## src/rtl/if_sync_fifo_pkg.sv

```systemverilog
// Shared constants for the first-word-fall-through FIFO: output buffer
// depth and the read latency of the backing RAM.
package if_sync_fifo_pkg;

  // Words the output buffer can hold. The read-issue throttle keeps the
  // buffer plus in-flight RAM reads within this bound.
  localparam int OBUF_DEPTH = 4;

  // Edges from RAM read issue to valid RAM output (address reg + output reg).
  localparam int RD_LAT = 2;

  // Index width of the output buffer.
  localparam int OBUF_AW = $clog2(OBUF_DEPTH);

endpackage

```

## src/rtl/if_sdp_ram_l.sv

```systemverilog
// Simple dual-port RAM: one write port, one read port, each with its own
// clock. The read port registers the address-stage data and, with OR="TRUE",
// adds an output register, giving a two-edge read latency.
module if_sdp_ram_l #(
  parameter int AW = 4,
  parameter int DW = 8,
  parameter     OR = "TRUE",
  parameter     IF = ""
) (
  input  logic          A_Ck,
  input  logic          A_We,
  input  logic [AW-1:0] A_Addr,
  input  logic [DW-1:0] A_Dat,
  input  logic          B_Ck,
  input  logic          B_Ce,
  input  logic [AW-1:0] B_Addr,
  output logic [DW-1:0] B_Dat
);

  // NOTE: the storage array has no reset; clearing a RAM would force it into
  // flops. Readers must only trust words they have written.
  logic [DW-1:0] mem [2**AW];
  logic [DW-1:0] b_q1;

  // Write port: store the word on a write strobe.
  // NOTE: sequential state is always assigned with <= so every flop samples
  // its inputs as they were before the edge.
  always_ff @(posedge A_Ck) begin
    if (A_We) begin
      mem[A_Addr] <= A_Dat;
    end
  end

  // Read port, first stage: registered array read.
  always_ff @(posedge B_Ck) begin
    if (B_Ce) begin
      b_q1 <= mem[B_Addr];
    end
  end

  generate
    if (OR == "TRUE") begin : g_oreg
      logic [DW-1:0] b_q2;

      // Read port, output register: second edge of read latency.
      always_ff @(posedge B_Ck) begin
        if (B_Ce) begin
          b_q2 <= b_q1;
        end
      end

      assign B_Dat = b_q2;
    end else begin : g_no_oreg
      assign B_Dat = b_q1;
    end

    // A preload file is a vendor-flow feature; this model always powers up
    // with undefined contents whatever IF names.
    if (IF != "") begin : g_preload_ignored
    end
  endgenerate

endmodule

```

## src/rtl/if_sync_fifo.sv

```systemverilog
// First-word-fall-through FIFO built on a two-cycle-latency RAM. Writes land
// in the RAM; reads are pre-issued into a small output buffer so the head word
// is presented combinationally from flops and a pop every cycle is sustained.
module if_sync_fifo
  import if_sync_fifo_pkg::*;
#(
  parameter int AW = 4,
  parameter int DW = 8
) (
  input  logic          Ck,
  input  logic          Rst,
  input  logic          Wr_Vld,
  output logic          Wr_Rdy,
  input  logic [DW-1:0] Wr_Dat,
  output logic          Rd_Vld,
  input  logic          Rd_Rdy,
  output logic [DW-1:0] Rd_Dat,
  output logic [AW+1:0] Cnt,
  output logic          Full,
  output logic          Empty
);

  // RAM depth as an (AW+1)-bit occupancy value.
  localparam logic [AW:0] RAM_WORDS = {1'b1, {AW{1'b0}}};
  // Width wide enough to sum the buffer count and every in-flight read.
  localparam int          CLAIM_W   = OBUF_AW + 2;

  // RAM bookkeeping.
  logic [AW-1:0]      wr_ptr;
  logic [AW-1:0]      rd_ptr;
  logic [AW:0]        ram_cnt;
  logic [DW-1:0]      ram_q;

  // v_pipe[0] is a read one edge old, v_pipe[RD_LAT-1] marks ram_q valid.
  logic [RD_LAT-1:0]  v_pipe;

  // Output buffer: small circular queue in front of Rd_Dat.
  logic [DW-1:0]      obuf_mem [OBUF_DEPTH];
  logic [OBUF_AW-1:0] obuf_wr;
  logic [OBUF_AW-1:0] obuf_rd;
  logic [OBUF_AW:0]   obuf_cnt;

  // Total words held anywhere in the FIFO.
  logic [AW+1:0]      cnt;

  logic               wr_fire;
  logic               rd_fire;
  logic               rd_issue;
  logic               capture;
  logic [CLAIM_W-1:0] obuf_claim;

  // Write readiness depends on registered RAM occupancy only, so a read
  // issued this cycle frees a slot no earlier than the next cycle.
  assign Wr_Rdy  = (ram_cnt < RAM_WORDS);
  assign wr_fire = Wr_Vld & Wr_Rdy;

  assign Rd_Vld  = (obuf_cnt != '0);
  assign Rd_Dat  = obuf_mem[obuf_rd];
  assign rd_fire = Rd_Vld & Rd_Rdy;

  assign capture = v_pipe[RD_LAT-1];

  assign Cnt     = cnt;
  assign Full    = (ram_cnt == RAM_WORDS);
  assign Empty   = (cnt == '0);

  // Read issue: a RAM word exists and the buffer has room for every read
  // already in flight plus this one, so the buffer can never overflow.
  always_comb begin
    // NOTE: every always_comb output gets a value before any condition so no
    // path can fall through and infer a latch.
    obuf_claim = CLAIM_W'(obuf_cnt);
    rd_issue   = 1'b0;
    for (int i = 0; i < RD_LAT; i++) begin
      obuf_claim = obuf_claim + CLAIM_W'(v_pipe[i]);
    end
    if ((ram_cnt != '0) && (obuf_claim < CLAIM_W'(OBUF_DEPTH))) begin
      rd_issue = 1'b1;
    end
  end

  // RAM pointers and occupancy: +1 on write, -1 on read issue.
  always_ff @(posedge Ck or posedge Rst) begin
    if (Rst) begin
      wr_ptr  <= '0;
      rd_ptr  <= '0;
      ram_cnt <= '0;
    end else begin
      if (wr_fire) begin
        wr_ptr <= wr_ptr + 1'b1;
      end
      if (rd_issue) begin
        rd_ptr <= rd_ptr + 1'b1;
      end
      unique case ({wr_fire, rd_issue})
        2'b10:   ram_cnt <= ram_cnt + 1'b1;
        2'b01:   ram_cnt <= ram_cnt - 1'b1;
        default: ram_cnt <= ram_cnt;
      endcase
    end
  end

  // In-flight read tracker: shifts alongside the RAM's read pipeline.
  always_ff @(posedge Ck or posedge Rst) begin
    if (Rst) begin
      v_pipe <= '0;
    end else begin
      v_pipe <= {v_pipe[RD_LAT-2:0], rd_issue};
    end
  end

  // Output buffer: capture RAM output when valid, advance head on pop.
  // Entries are cleared on reset so Rd_Dat reads zero while empty.
  always_ff @(posedge Ck or posedge Rst) begin
    if (Rst) begin
      for (int i = 0; i < OBUF_DEPTH; i++) begin
        obuf_mem[i] <= '0;
      end
      obuf_wr  <= '0;
      obuf_rd  <= '0;
      obuf_cnt <= '0;
    end else begin
      if (capture) begin
        obuf_mem[obuf_wr] <= ram_q;
        obuf_wr           <= obuf_wr + 1'b1;
      end
      if (rd_fire) begin
        obuf_rd <= obuf_rd + 1'b1;
      end
      unique case ({capture, rd_fire})
        2'b10:   obuf_cnt <= obuf_cnt + 1'b1;
        2'b01:   obuf_cnt <= obuf_cnt - 1'b1;
        default: obuf_cnt <= obuf_cnt;
      endcase
    end
  end

  // Total occupancy: +1 on accepted write, -1 on pop.
  always_ff @(posedge Ck or posedge Rst) begin
    if (Rst) begin
      cnt <= '0;
    end else begin
      unique case ({wr_fire, rd_fire})
        2'b10:   cnt <= cnt + 1'b1;
        2'b01:   cnt <= cnt - 1'b1;
        default: cnt <= cnt;
      endcase
    end
  end

  // Backing store: read port always enabled, address is the read pointer.
  if_sdp_ram_l #(
    .AW (AW),
    .DW (DW),
    .OR ("TRUE"),
    .IF ("")
  ) u_ram (
    .A_Ck   (Ck),
    .A_We   (wr_fire),
    .A_Addr (wr_ptr),
    .A_Dat  (Wr_Dat),
    .B_Ck   (Ck),
    .B_Ce   (1'b1),
    .B_Addr (rd_ptr),
    .B_Dat  (ram_q)
  );

endmodule

```

## config.mk

```make
export PLATFORM = ihp-sg13g2
export DESIGN_NAME = if_sync_fifo
export DESIGN_NICKNAME = d
export VERILOG_FILES = /design/src/rtl/if_sync_fifo_pkg.sv /design/src/rtl/if_sdp_ram_l.sv /design/src/rtl/if_sync_fifo.sv
export SDC_FILE = /design/constraint.sdc
export NUM_CORES = 1
export LEC_CHECK = 0
export ABC_AREA = 1
export BUFFER_PORTS_ARGS = -buffer_cell sg13g2_buf_2
export CORE_MARGIN = 25
export CORE_UTILIZATION = 60
export CTS_CLUSTER_SIZE = 4
export DETAILED_ROUTE_END_ITERATION = 8
export PLACE_DENSITY = 0.81
export SYNTH_ARGS = -nofsm -noshare
export SYNTH_HDL_FRONTEND = slang
export SYNTH_SLANG_ARGS = --single-unit
```

## constraint.sdc

```tcl
create_clock -name Ck -period 2 [get_ports Ck]
set_input_delay 0.2 -clock Ck [delete_from_list [all_inputs] [get_ports Ck]]
set_output_delay 0.2 -clock Ck [all_outputs]
set_load 0.03 [all_outputs]
```

* Word level (Yosys, flattened, before mapping)
Memories as Yosys holds them, arrays and structs flattened. A register that Yosys moved wholly into a read port is not among the register bits.
Cells that the tools add are included.
** Cells by class
- Bitwise logic cells :: 4
- Add/sub/neg operators :: 12
- Multiplexer cells :: 12
- Magnitude comparators :: 5
- $mul :: 0
- Divide/modulo/power cells :: 0
- Equal/unequal tests :: 7
- Shift-type cells :: 0
- Reduce and logical (&&, ||, !) cells :: 8
** Operator list (number)
- bitwise mux 32 bit :: 1
- 2-to-1 mux 8 bit :: 3
- binary-select mux 8 bit (select 2 bit) :: 1
- demux 8 bit (select 2 bit) :: 1
- one-hot mux 6 bit (2 select lines) :: 1
- one-hot mux 5 bit (2 select lines) :: 1
- adder 4 x 1 -> 4 bit, second input constant :: 2
- adder 6 x 1 -> 6 bit, second input constant :: 1
- equality test 2 x 1 -> 1 bit, second input constant :: 3
- equality test 2 bit, second input constant :: 3
- >= comparator 3 bit, second input constant :: 2
- zero test 6 bit :: 1
- inverter 2 -> 3 bit :: 2
- one-hot mux 3 bit (2 select lines) :: 1
- nonzero test 2 bit :: 3
- subtractor 6 x 1 -> 6 bit, second input constant :: 1
- adder 5 x 1 -> 5 bit, second input constant :: 1
- equality test 5 bit, second input constant :: 1
- < comparator 5 bit, second input constant :: 1
- nonzero test 5 bit :: 1
- subtractor 5 x 1 -> 5 bit, second input constant :: 1
- adder 2 x 1 -> 2 bit, second input constant :: 2
- adder 3 x 1 -> 4 bit :: 1
- adder 4 x 1 -> 4 bit :: 1
- other kinds (8) :: 12
** Storage, ports and cells
- Latch bits :: 0
- Memories :: 1
- Memory bits (read-only) :: 0
- Input port bits :: 12
- Flip-flop bits (word level) :: 68
- Output and inout port bits :: 18
- RAM bits :: 128
** Memory list
- u_ram.mem :: depth 16, bits a word 8, rd ports 1, clocked after Yosys merged registers in 1, write ports 1, line if_sdp_ram_l.sv:22 : logic [DW-1:0] mem [2**AW];

* Logic depth before layout (Yosys ltp)
Gate-level depths: netlist of run 1.
- Depth in word-level cells :: 7
- Gate-level depth with buffers :: 14

* Cells and area by module
Synthesis of run 1 repeated with hierarchy kept, for this count alone.
** Unflattened totals
- Cells, all modules :: 1168
- Area total of the unflattened synthesis :: 18308.8 µm²
** Modules (own cells, without submodules)
- if_sdp_ram_l :: cells an instance 835, instances 1, area each 12991.1 µm², seq. area each 7054.4 µm²
- if_sync_fifo :: cells an instance 333, instances 1, area each 5317.7 µm², seq. area each 2939.3 µm²

* Least setup slack after synthesis of run 1
Ideal clock, no wire load.
- Path kind :: register to register
- Start point :: register ram_cnt[4]
- End point :: register cnt[4] (netlist: Cnt[4])
- Arrival time :: 1.136 ns
- Clock period less this slack :: 1.259 ns
- Required time :: 1.877 ns
- Slack :: 0.741 ns
- Stages on the path, launching flop included :: 12
- Library setup time :: 0.123 ns
- Cell sequence :: dfrbpq_1 inv_1 nand2_1 buf_4 nand2_2 xnor2_1 a21oi_2 nor2_2 nor2b_2 nor2_1 nor2_2 xnor2_1
** On the way
- Cells in the longest elaborated chain, start to end :: 4
- Elaborated cells between the ends (all ways) :: 6
- Classes of those cells :: order compare: 1; eq/ne: 2; mux: 1; bitwise: 1; reduce/logical: 1
** RTL lines
- from (decl) :: line if_sync_fifo.sv:31 : logic [AW:0] ram_cnt;
- from (signal assigned) :: line if_sync_fifo.sv:96 : 2'b10: ram_cnt <= ram_cnt + 1'b1;
- from (signal assigned) :: line if_sync_fifo.sv:97 : 2'b01: ram_cnt <= ram_cnt - 1'b1;
- from (signal assigned) :: line if_sync_fifo.sv:98 : default: ram_cnt <= ram_cnt;
- < comparator 5 bit (*) :: line if_sync_fifo.sv:54 : assign Wr_Rdy = (ram_cnt < RAM_WORDS);
- via Wr_Rdy :: line if_sync_fifo.sv:13 : output logic Wr_Rdy,
- bitwise AND 1 bit (*) :: line if_sync_fifo.sv:55 : assign wr_fire = Wr_Vld & Wr_Rdy;
- equality test 2 x 1 -> 1 bit or equality test 2 bit (tied branches) :: line if_sync_fifo.sv:143 : unique case ({wr_fire, rd_fire})
- one-hot mux 6 bit (2 select lines) or nonzero test 2 bit (tied branches)
- to (signal assigned) :: line if_sync_fifo.sv:144 : 2'b10: cnt <= cnt + 1'b1;
- to (signal assigned) :: line if_sync_fifo.sv:145 : 2'b01: cnt <= cnt - 1'b1;
- to (signal assigned) :: line if_sync_fifo.sv:146 : default: cnt <= cnt;
- to (decl) :: line if_sync_fifo.sv:44 : logic [AW+1:0] cnt;
The timed path passes the listed nets; every way through them passes the cells marked *.
A chain may end at the register's enable or synchronous reset.

* Worst setup path in the final report of run 1
- Start point :: register ram_cnt[4]
- End point :: memory u_ram.mem[10][2]
** On the way
- Cells in the longest elaborated chain, start to end :: 4
** RTL lines
- < comparator 5 bit :: line if_sync_fifo.sv:54
- bitwise AND 1 bit :: line if_sync_fifo.sv:55
- 2-to-1 mux 1 bit :: line if_sdp_ram_l.sv:29 : if (A_We) begin
- 2-to-1 mux 1 bit (not written as such) :: line if_sdp_ram_l.sv:30 : mem[A_Addr] <= A_Dat;
- to (decl) :: line if_sdp_ram_l.sv:22
No other way between the ends.

==> results of run 1 <==
## cells by family after synthesis
family | share of synthesized area
xor gates and xnor gates | 0.0180
AOI/OAI and AO/OA | 0.137
buffers and inverters | 0.0421
DFF | 0.591
and+or+nand+nor | 0.211
other | 0.000429
## area by class of cell
cell class | count | area (um^2) | area share
Timing Repair Buffer | 128 | 987 | 0.0465
Tie cell | 144 | 1050 | 0.0492
Multi-Input combinational cell | 708 | 6200 | 0.292
Clock buffer | 65 | 2750 | 0.130
Sequential cell | 204 | 9990 | 0.470
Inverter | 50 | 274 | 0.0129
## critical path, cell delays in order (launching register included)
cell and delay [ps]:
dfrbpq_1 180, inv_1 70, nand2_1 240, buf_2 160
nor3_2 210, nand2_2 120, buf_1 160, buf_1 160
o21ai_1 120
## cells in the final DEF, fill, tap and decap left out, drive strengths merged
cell type / n
o21ai: 178
and2: 1
xor2: 3
dfrbpq: 204
nand3b: 1
tiehi: 144
nor2b: 7
nand2b: 55
nor2: 31
a21oi: 48
buf: 193
a221oi: 6
a22oi: 15
xnor2: 18
nor3: 9
nand3: 72
and3: 1
nand2: 263
inv: 50
## through the flow
step	util	power, uW
floorplan	-	11600
global placement	0.666	12700
detailed placement	0.666	12900
CTS	0.765	19000
global route	0.765	19800
finish	0.765	19000
## report_power, final
part	switching [uW]	internal (uW)
Clock	1590	4350
Sequential	721	8080
Combinational	2700	1520
## flip-flops by register name, summed over array words and instances, names as in the netlist, 3 cells and up
register	flops
u_ram.mem	128
obuf_mem	32
u_ram.B_Dat	8
u_ram.b_q1	8
Cnt	6
ram_cnt	5
rd_ptr	4
wr_ptr	4
obuf_cnt	3
## worst min-delay path by stage
stage / end / slack (ps) / depth (start not counted)
2_1_floorplan: u_ram.B_Dat[0]$_DFF_P_ / 180 / 0
3_3_place_gp: u_ram.B_Dat[6]$_DFF_P_ / 180 / 0
3_5_place_dp: u_ram.B_Dat[2]$_DFF_P_ / 180 / 0
4_1_cts: u_ram.mem[10][3]$_DFFE_PP_ / 100 / 3
5_1_grt: u_ram.mem[10][3]$_DFFE_PP_ / 100 / 3
6_report: u_ram.mem[10][3]$_DFFE_PP_ / 130 / 3
## layer usage
| layer | routed length, um | part of all wire |
|---|---|---|
| Metal5 | 28 | 0.00087 |
| Metal2 | 17400 | 0.54 |
| Metal4 | 1540 | 0.048 |
| Metal3 | 13400 | 0.41 |
==> impl_metrics.tcl, run 1 <==
set metrics [dict create \
    fin_tns_setup_ps 0 \
    core_um2 27800 \
    grt-ovfl-total 0 \
    via_count 7784 \
    io_buffer_count 29 \
    tap_cells 0 \
    use_metal3 0.134 \
    viasPerCell 5.99 \
    setup_violations 0 \
    worstSetupStartpoint "ram_cnt[4]$_DFFE_PP0P_" \
    hold_start "Wr_Dat[3]" \
    ys_seq_area_frac 0.591 \
    route.detailed.drc 0 \
    status "finished clean" \
    io-pin-count 30 \
    drv_fanout 0 \
    synthFlopType "dfrbpq_1" \
    finalCritPeriodShare 0.779 \
    finalClockSkew_ps 12.1 \
    num-fill-cells 1070 \
    use_metal2 0.239 \
    htreeDepth 3 \
    crit_arrival_ps 1740 \
    clock_sinks 204 \
    cap_violations 0 \
    yosys-top-cells-area "dfrbpq_1 59%, nand2_1 11%, o21ai_1 9.6%" \
    ctsHoldBuffers 0 \
    drt_pre_antenna_iters 4 \
    worst_hold_slack_ps 126 \
    wl_per_cell_um 24.9 \
    ys_types 27 \
    grt_pass1_wl_mm 51.3 \
    setup_slack_ps 442 \
    synthMostInstantiatedCell "nand2_1" \
    area_delta_synth_final_pct 25.7 \
    post-synth-top-area-cell "dfrbpq_1" \
    drive_above_1_share 0.0970 \
    die_area_um2 47500 \
    placed_cell_area_um2 18500 \
    syn_area_um2 16900 \
    critPathKind "register to register" \
    pwr_density_cell_nw_per_um2 892 \
    path_max_fanout 8 \
    cts_setup_buffers 0 \
    clk_pin_slew_ps 20 \
    synth_cells 1020 \
    dp_slack_ps 488 \
    fmax_mhz 642 \
    grt.total_usage 0.0906 \
    rows 44 \
    yosys.area.top_type_share 0.591 \
    drt_iter0_markers 500 \
    cp-endpoint "u_ram.mem[10][2]$_DFFE_PP_" \
    nets 1308 \
    cts_root_buffer "buf_8" \
    leakagePower_uw 0.585 \
    antenna_found_initial 0 \
    r2r_slack_ps 440 \
    cts_max_path_buffers 3 \
    numCtsBuffers 60 \
    grt_util_metal4 0.000738 \
    yosys-top-cells-count "249 x nand2_1, 204 x dfrbpq_1, 178 x o21ai_1" \
    reg2reg_depth 8 \
    final_cell_area_um2 21200 \
    max_slew_margin 0.873 \
    setup.worst_path.start_class "register" \
    vdd_drop_max_mv 19.0 \
    worstMarginPinSlew_ps 318 \
    syn_area_per_cell_um2 16.6 \
    ys_seq_elements 204 \
    instances_no_fill 1299 \
    period_needed_ps 1560 \
    grt_start_max_net_pins 9 \
    finalWirelength_mm 32.3 \
    antenna_left 0 \
    hpwl_mm 22.4 \
    dp.cells 1234 \
    r2r-start "ram_cnt[4]$_DFFE_PP0P_" \
    start_util 0.609 \
    rsz0062_at_grt "false" \
    diodes 0 \
    cp-end-kind "register" \
    die_y_um 218 \
    place_congestion 0.501 \
    cts-resized-gates 0 \
    r2r_end "u_ram.mem[10][2]$_DFFE_PP_" \
    hold_violations 0 \
    grt_pass1_vias 7677 \
    hp-class "input port to register" \
    slew_violations 0 \
    tritoncts "done" \
    clock_latency_ps 320 \
    chipWidth_um 218 \
    yosys_warnings 1 \
    grt-busiest-layer "Metal2" \
    cp_data_required_time_ps 2190 \
]
No activity file was read; power rests on OpenSTA's default activity.
==> run 2, diff against run 1 <==
==> constraint.sdc (replaced) <==
create_clock -name Ck -period 1.62 [get_ports Ck]
set_input_delay 0.162 -clock Ck [delete_from_list [all_inputs] [get_ports Ck]]
set_output_delay 0.162 -clock Ck [all_outputs]
set_load 0.03 [all_outputs]
==> impl_metrics.tcl, run 2 (synthesized netlist as in run 1, its figures left out) <==
set metrics [dict create \
    status "finished clean" \
    die_area_um2 47500 \
    finalWirelength_mm 34.0 \
    via_count 8000 \
    utilization 0.768 \
    fin_tns_setup_ps 0 \
    drt_iter0_markers 482 \
    worstMarginPinSlew_ps 342 \
    numCtsBuffers 60 \
    drive_above_1_share 0.100 \
    antenna_found_initial 0 \
    drv_fanout 0 \
    nets 1317 \
    critPathTopFamily "simple AND/OR/NAND/NOR gates" \
    setup.worst_path.start_class "register" \
    path_max_fanout 8 \
    path_cells "inv_1, nand2_1, buf_2, nor3_2, nand2_2, buf_1, o21ai_1" \
    max_slew_margin 0.864 \
    grt_start_max_net_pins 9 \
    place_congestion 0.496 \
    rsz0062_at_grt "false" \
    io_buffer_count 29 \
    die_y_um 218 \
    dr_wl_metal3_mm 14.0 \
    wl_per_cell_um 26.0 \
    pwr_density_cell_nw_per_um2 1110 \
    cts-resized-gates 0 \
    drt_pre_antenna_iters 4 \
    finalCritPeriodShare 0.923 \
    period_needed_ps 1500 \
    largest_register "u_ram.mem" \
    cts_root_buffer "buf_8" \
    dp_slack_ps 157 \
    leakagePower_uw 0.574 \
    grt_pass1_vias 7803 \
    antenna_left 0 \
    cap_violations 0 \
    core_um2 27800 \
    num-fill-cells 1088 \
    final_common_cell "nand2_1" \
    critPathKind "register to register" \
    wl_metal2_mm 18.1 \
    instances_no_fill 1308 \
    largest_reg_flops 128 \
    setup_slack_ps 124 \
    chipWidth_um 218 \
    cts_max_path_buffers 3 \
    total_power_uw 23600 \
    vdd_drop_max_mv 14.0 \
    htreeDepth 3 \
    start_util 0.609 \
    rows 44 \
    cp_slowest_stage_delay_ps 300 \
    fmax_mhz 669 \
    route.detailed.drc 0 \
    worst-path-buf-inv 3 \
    hpwl_mm 23.2 \
    ctsHoldBuffers 0 \
    final_cell_mix "249 x nand2_1, 204 x dfrbpq_1, 178 x o21ai_1" \
    crit_arrival_ps 1680 \
    hold_violations 0 \
    crit_slowest_cell "nor3_2" \
    diodes 0 \
    grt.total_usage 0.0948 \
    area_delta_synth_final_pct 26.2 \
    clock_latency_ps 330 \
    cp-end-kind "register" \
    metal4WireLength_mm 1.88 \
    cp_data_required_time_ps 1810 \
    setup_violations 0 \
    finalClockSkew_ps 15.1 \
    tap_cells 0 \
    grt-ovfl-total 0 \
    clock_sinks 204 \
    viasPerCell 6.12 \
    dp.cells 1242 \
    reg_top3 "u_ram.mem x128, obuf_mem x32" \
    io-pin-count 30 \
    clk_pin_slew_ps 20 \
    cts_setup_buffers 0 \
    tritoncts "done" \
    slew_violations 0 \
    hp-class "input port to register" \
    grt_pass1_wl_mm 53.1 \
]
==> run 2: changes by cell type in the layout (fill, tap and decap cells not counted), sizes merged <==
cell,change
buf,+9
==> run 2: layout make-up <==
class | instances | area [um^2] | area share
tie cells | 144 | 1050 | 0.0490
multi-input cells | 708 | 6200 | 0.290
clock buffers | 65 | 2750 | 0.129
inverters | 50 | 274 | 0.0128
flip-flops and latches | 204 | 9990 | 0.468
repair buffers | 137 | 1080 | 0.0507
==> run 2: final timing paths <==
check                                            start                   endpoint  slack, ps  cells past startpoint
worst max-delay path            ram_cnt[4]$_DFFE_PP0P_  u_ram.mem[9][5]$_DFFE_PP_        120                      7
worst min-delay path                         Wr_Dat[7]  u_ram.mem[9][7]$_DFFE_PP_         50                      3
worst max register to register  ram_cnt[4]$_DFFE_PP0P_  u_ram.mem[9][5]$_DFFE_PP_        120                      7
worst min register to register   u_ram.b_q1[6]$_DFF_P_     u_ram.B_Dat[6]$_DFF_P_        190                      0
max in group asynchronous                          Rst   obuf_mem[30]$_DFFE_PP0P_       1030                      4
min in group asynchronous                          Rst   obuf_mem[20]$_DFFE_PP0P_        270                      3
==> run 2: routing by layer <==
layer,vias up,share of wire,track usage
Metal1,3996,-,-
Metal2,3680,0.53,0.248
Metal5,-,0.00018,0
Metal3,322,0.41,0.140
Metal4,2,0.055,0.00304
==> run 2: worst min-delay path: stages <==
cell and delay [ps]:
buf_2 60, inv_1 50, o21ai_1 60
==> run 2: per-stage QoR <==
stage / hold WS (ps) / area (um^2)
finish: 45.9 / 21300
global route: 44.1 / 21300
CTS: 32.2 / 21300
detailed placement: 185 / 18600
global placement: 185 / 18600
floorplan: 184 / 17900
==> run 2: power by group <==
| group | switching (uW) | internal [uW] |
|---|---|---|
| combinational | 3410 | 1940 |
| clock | 1980 | 5370 |
| sequential | 910 | 9980 |
| total | 6300 | 17300 |
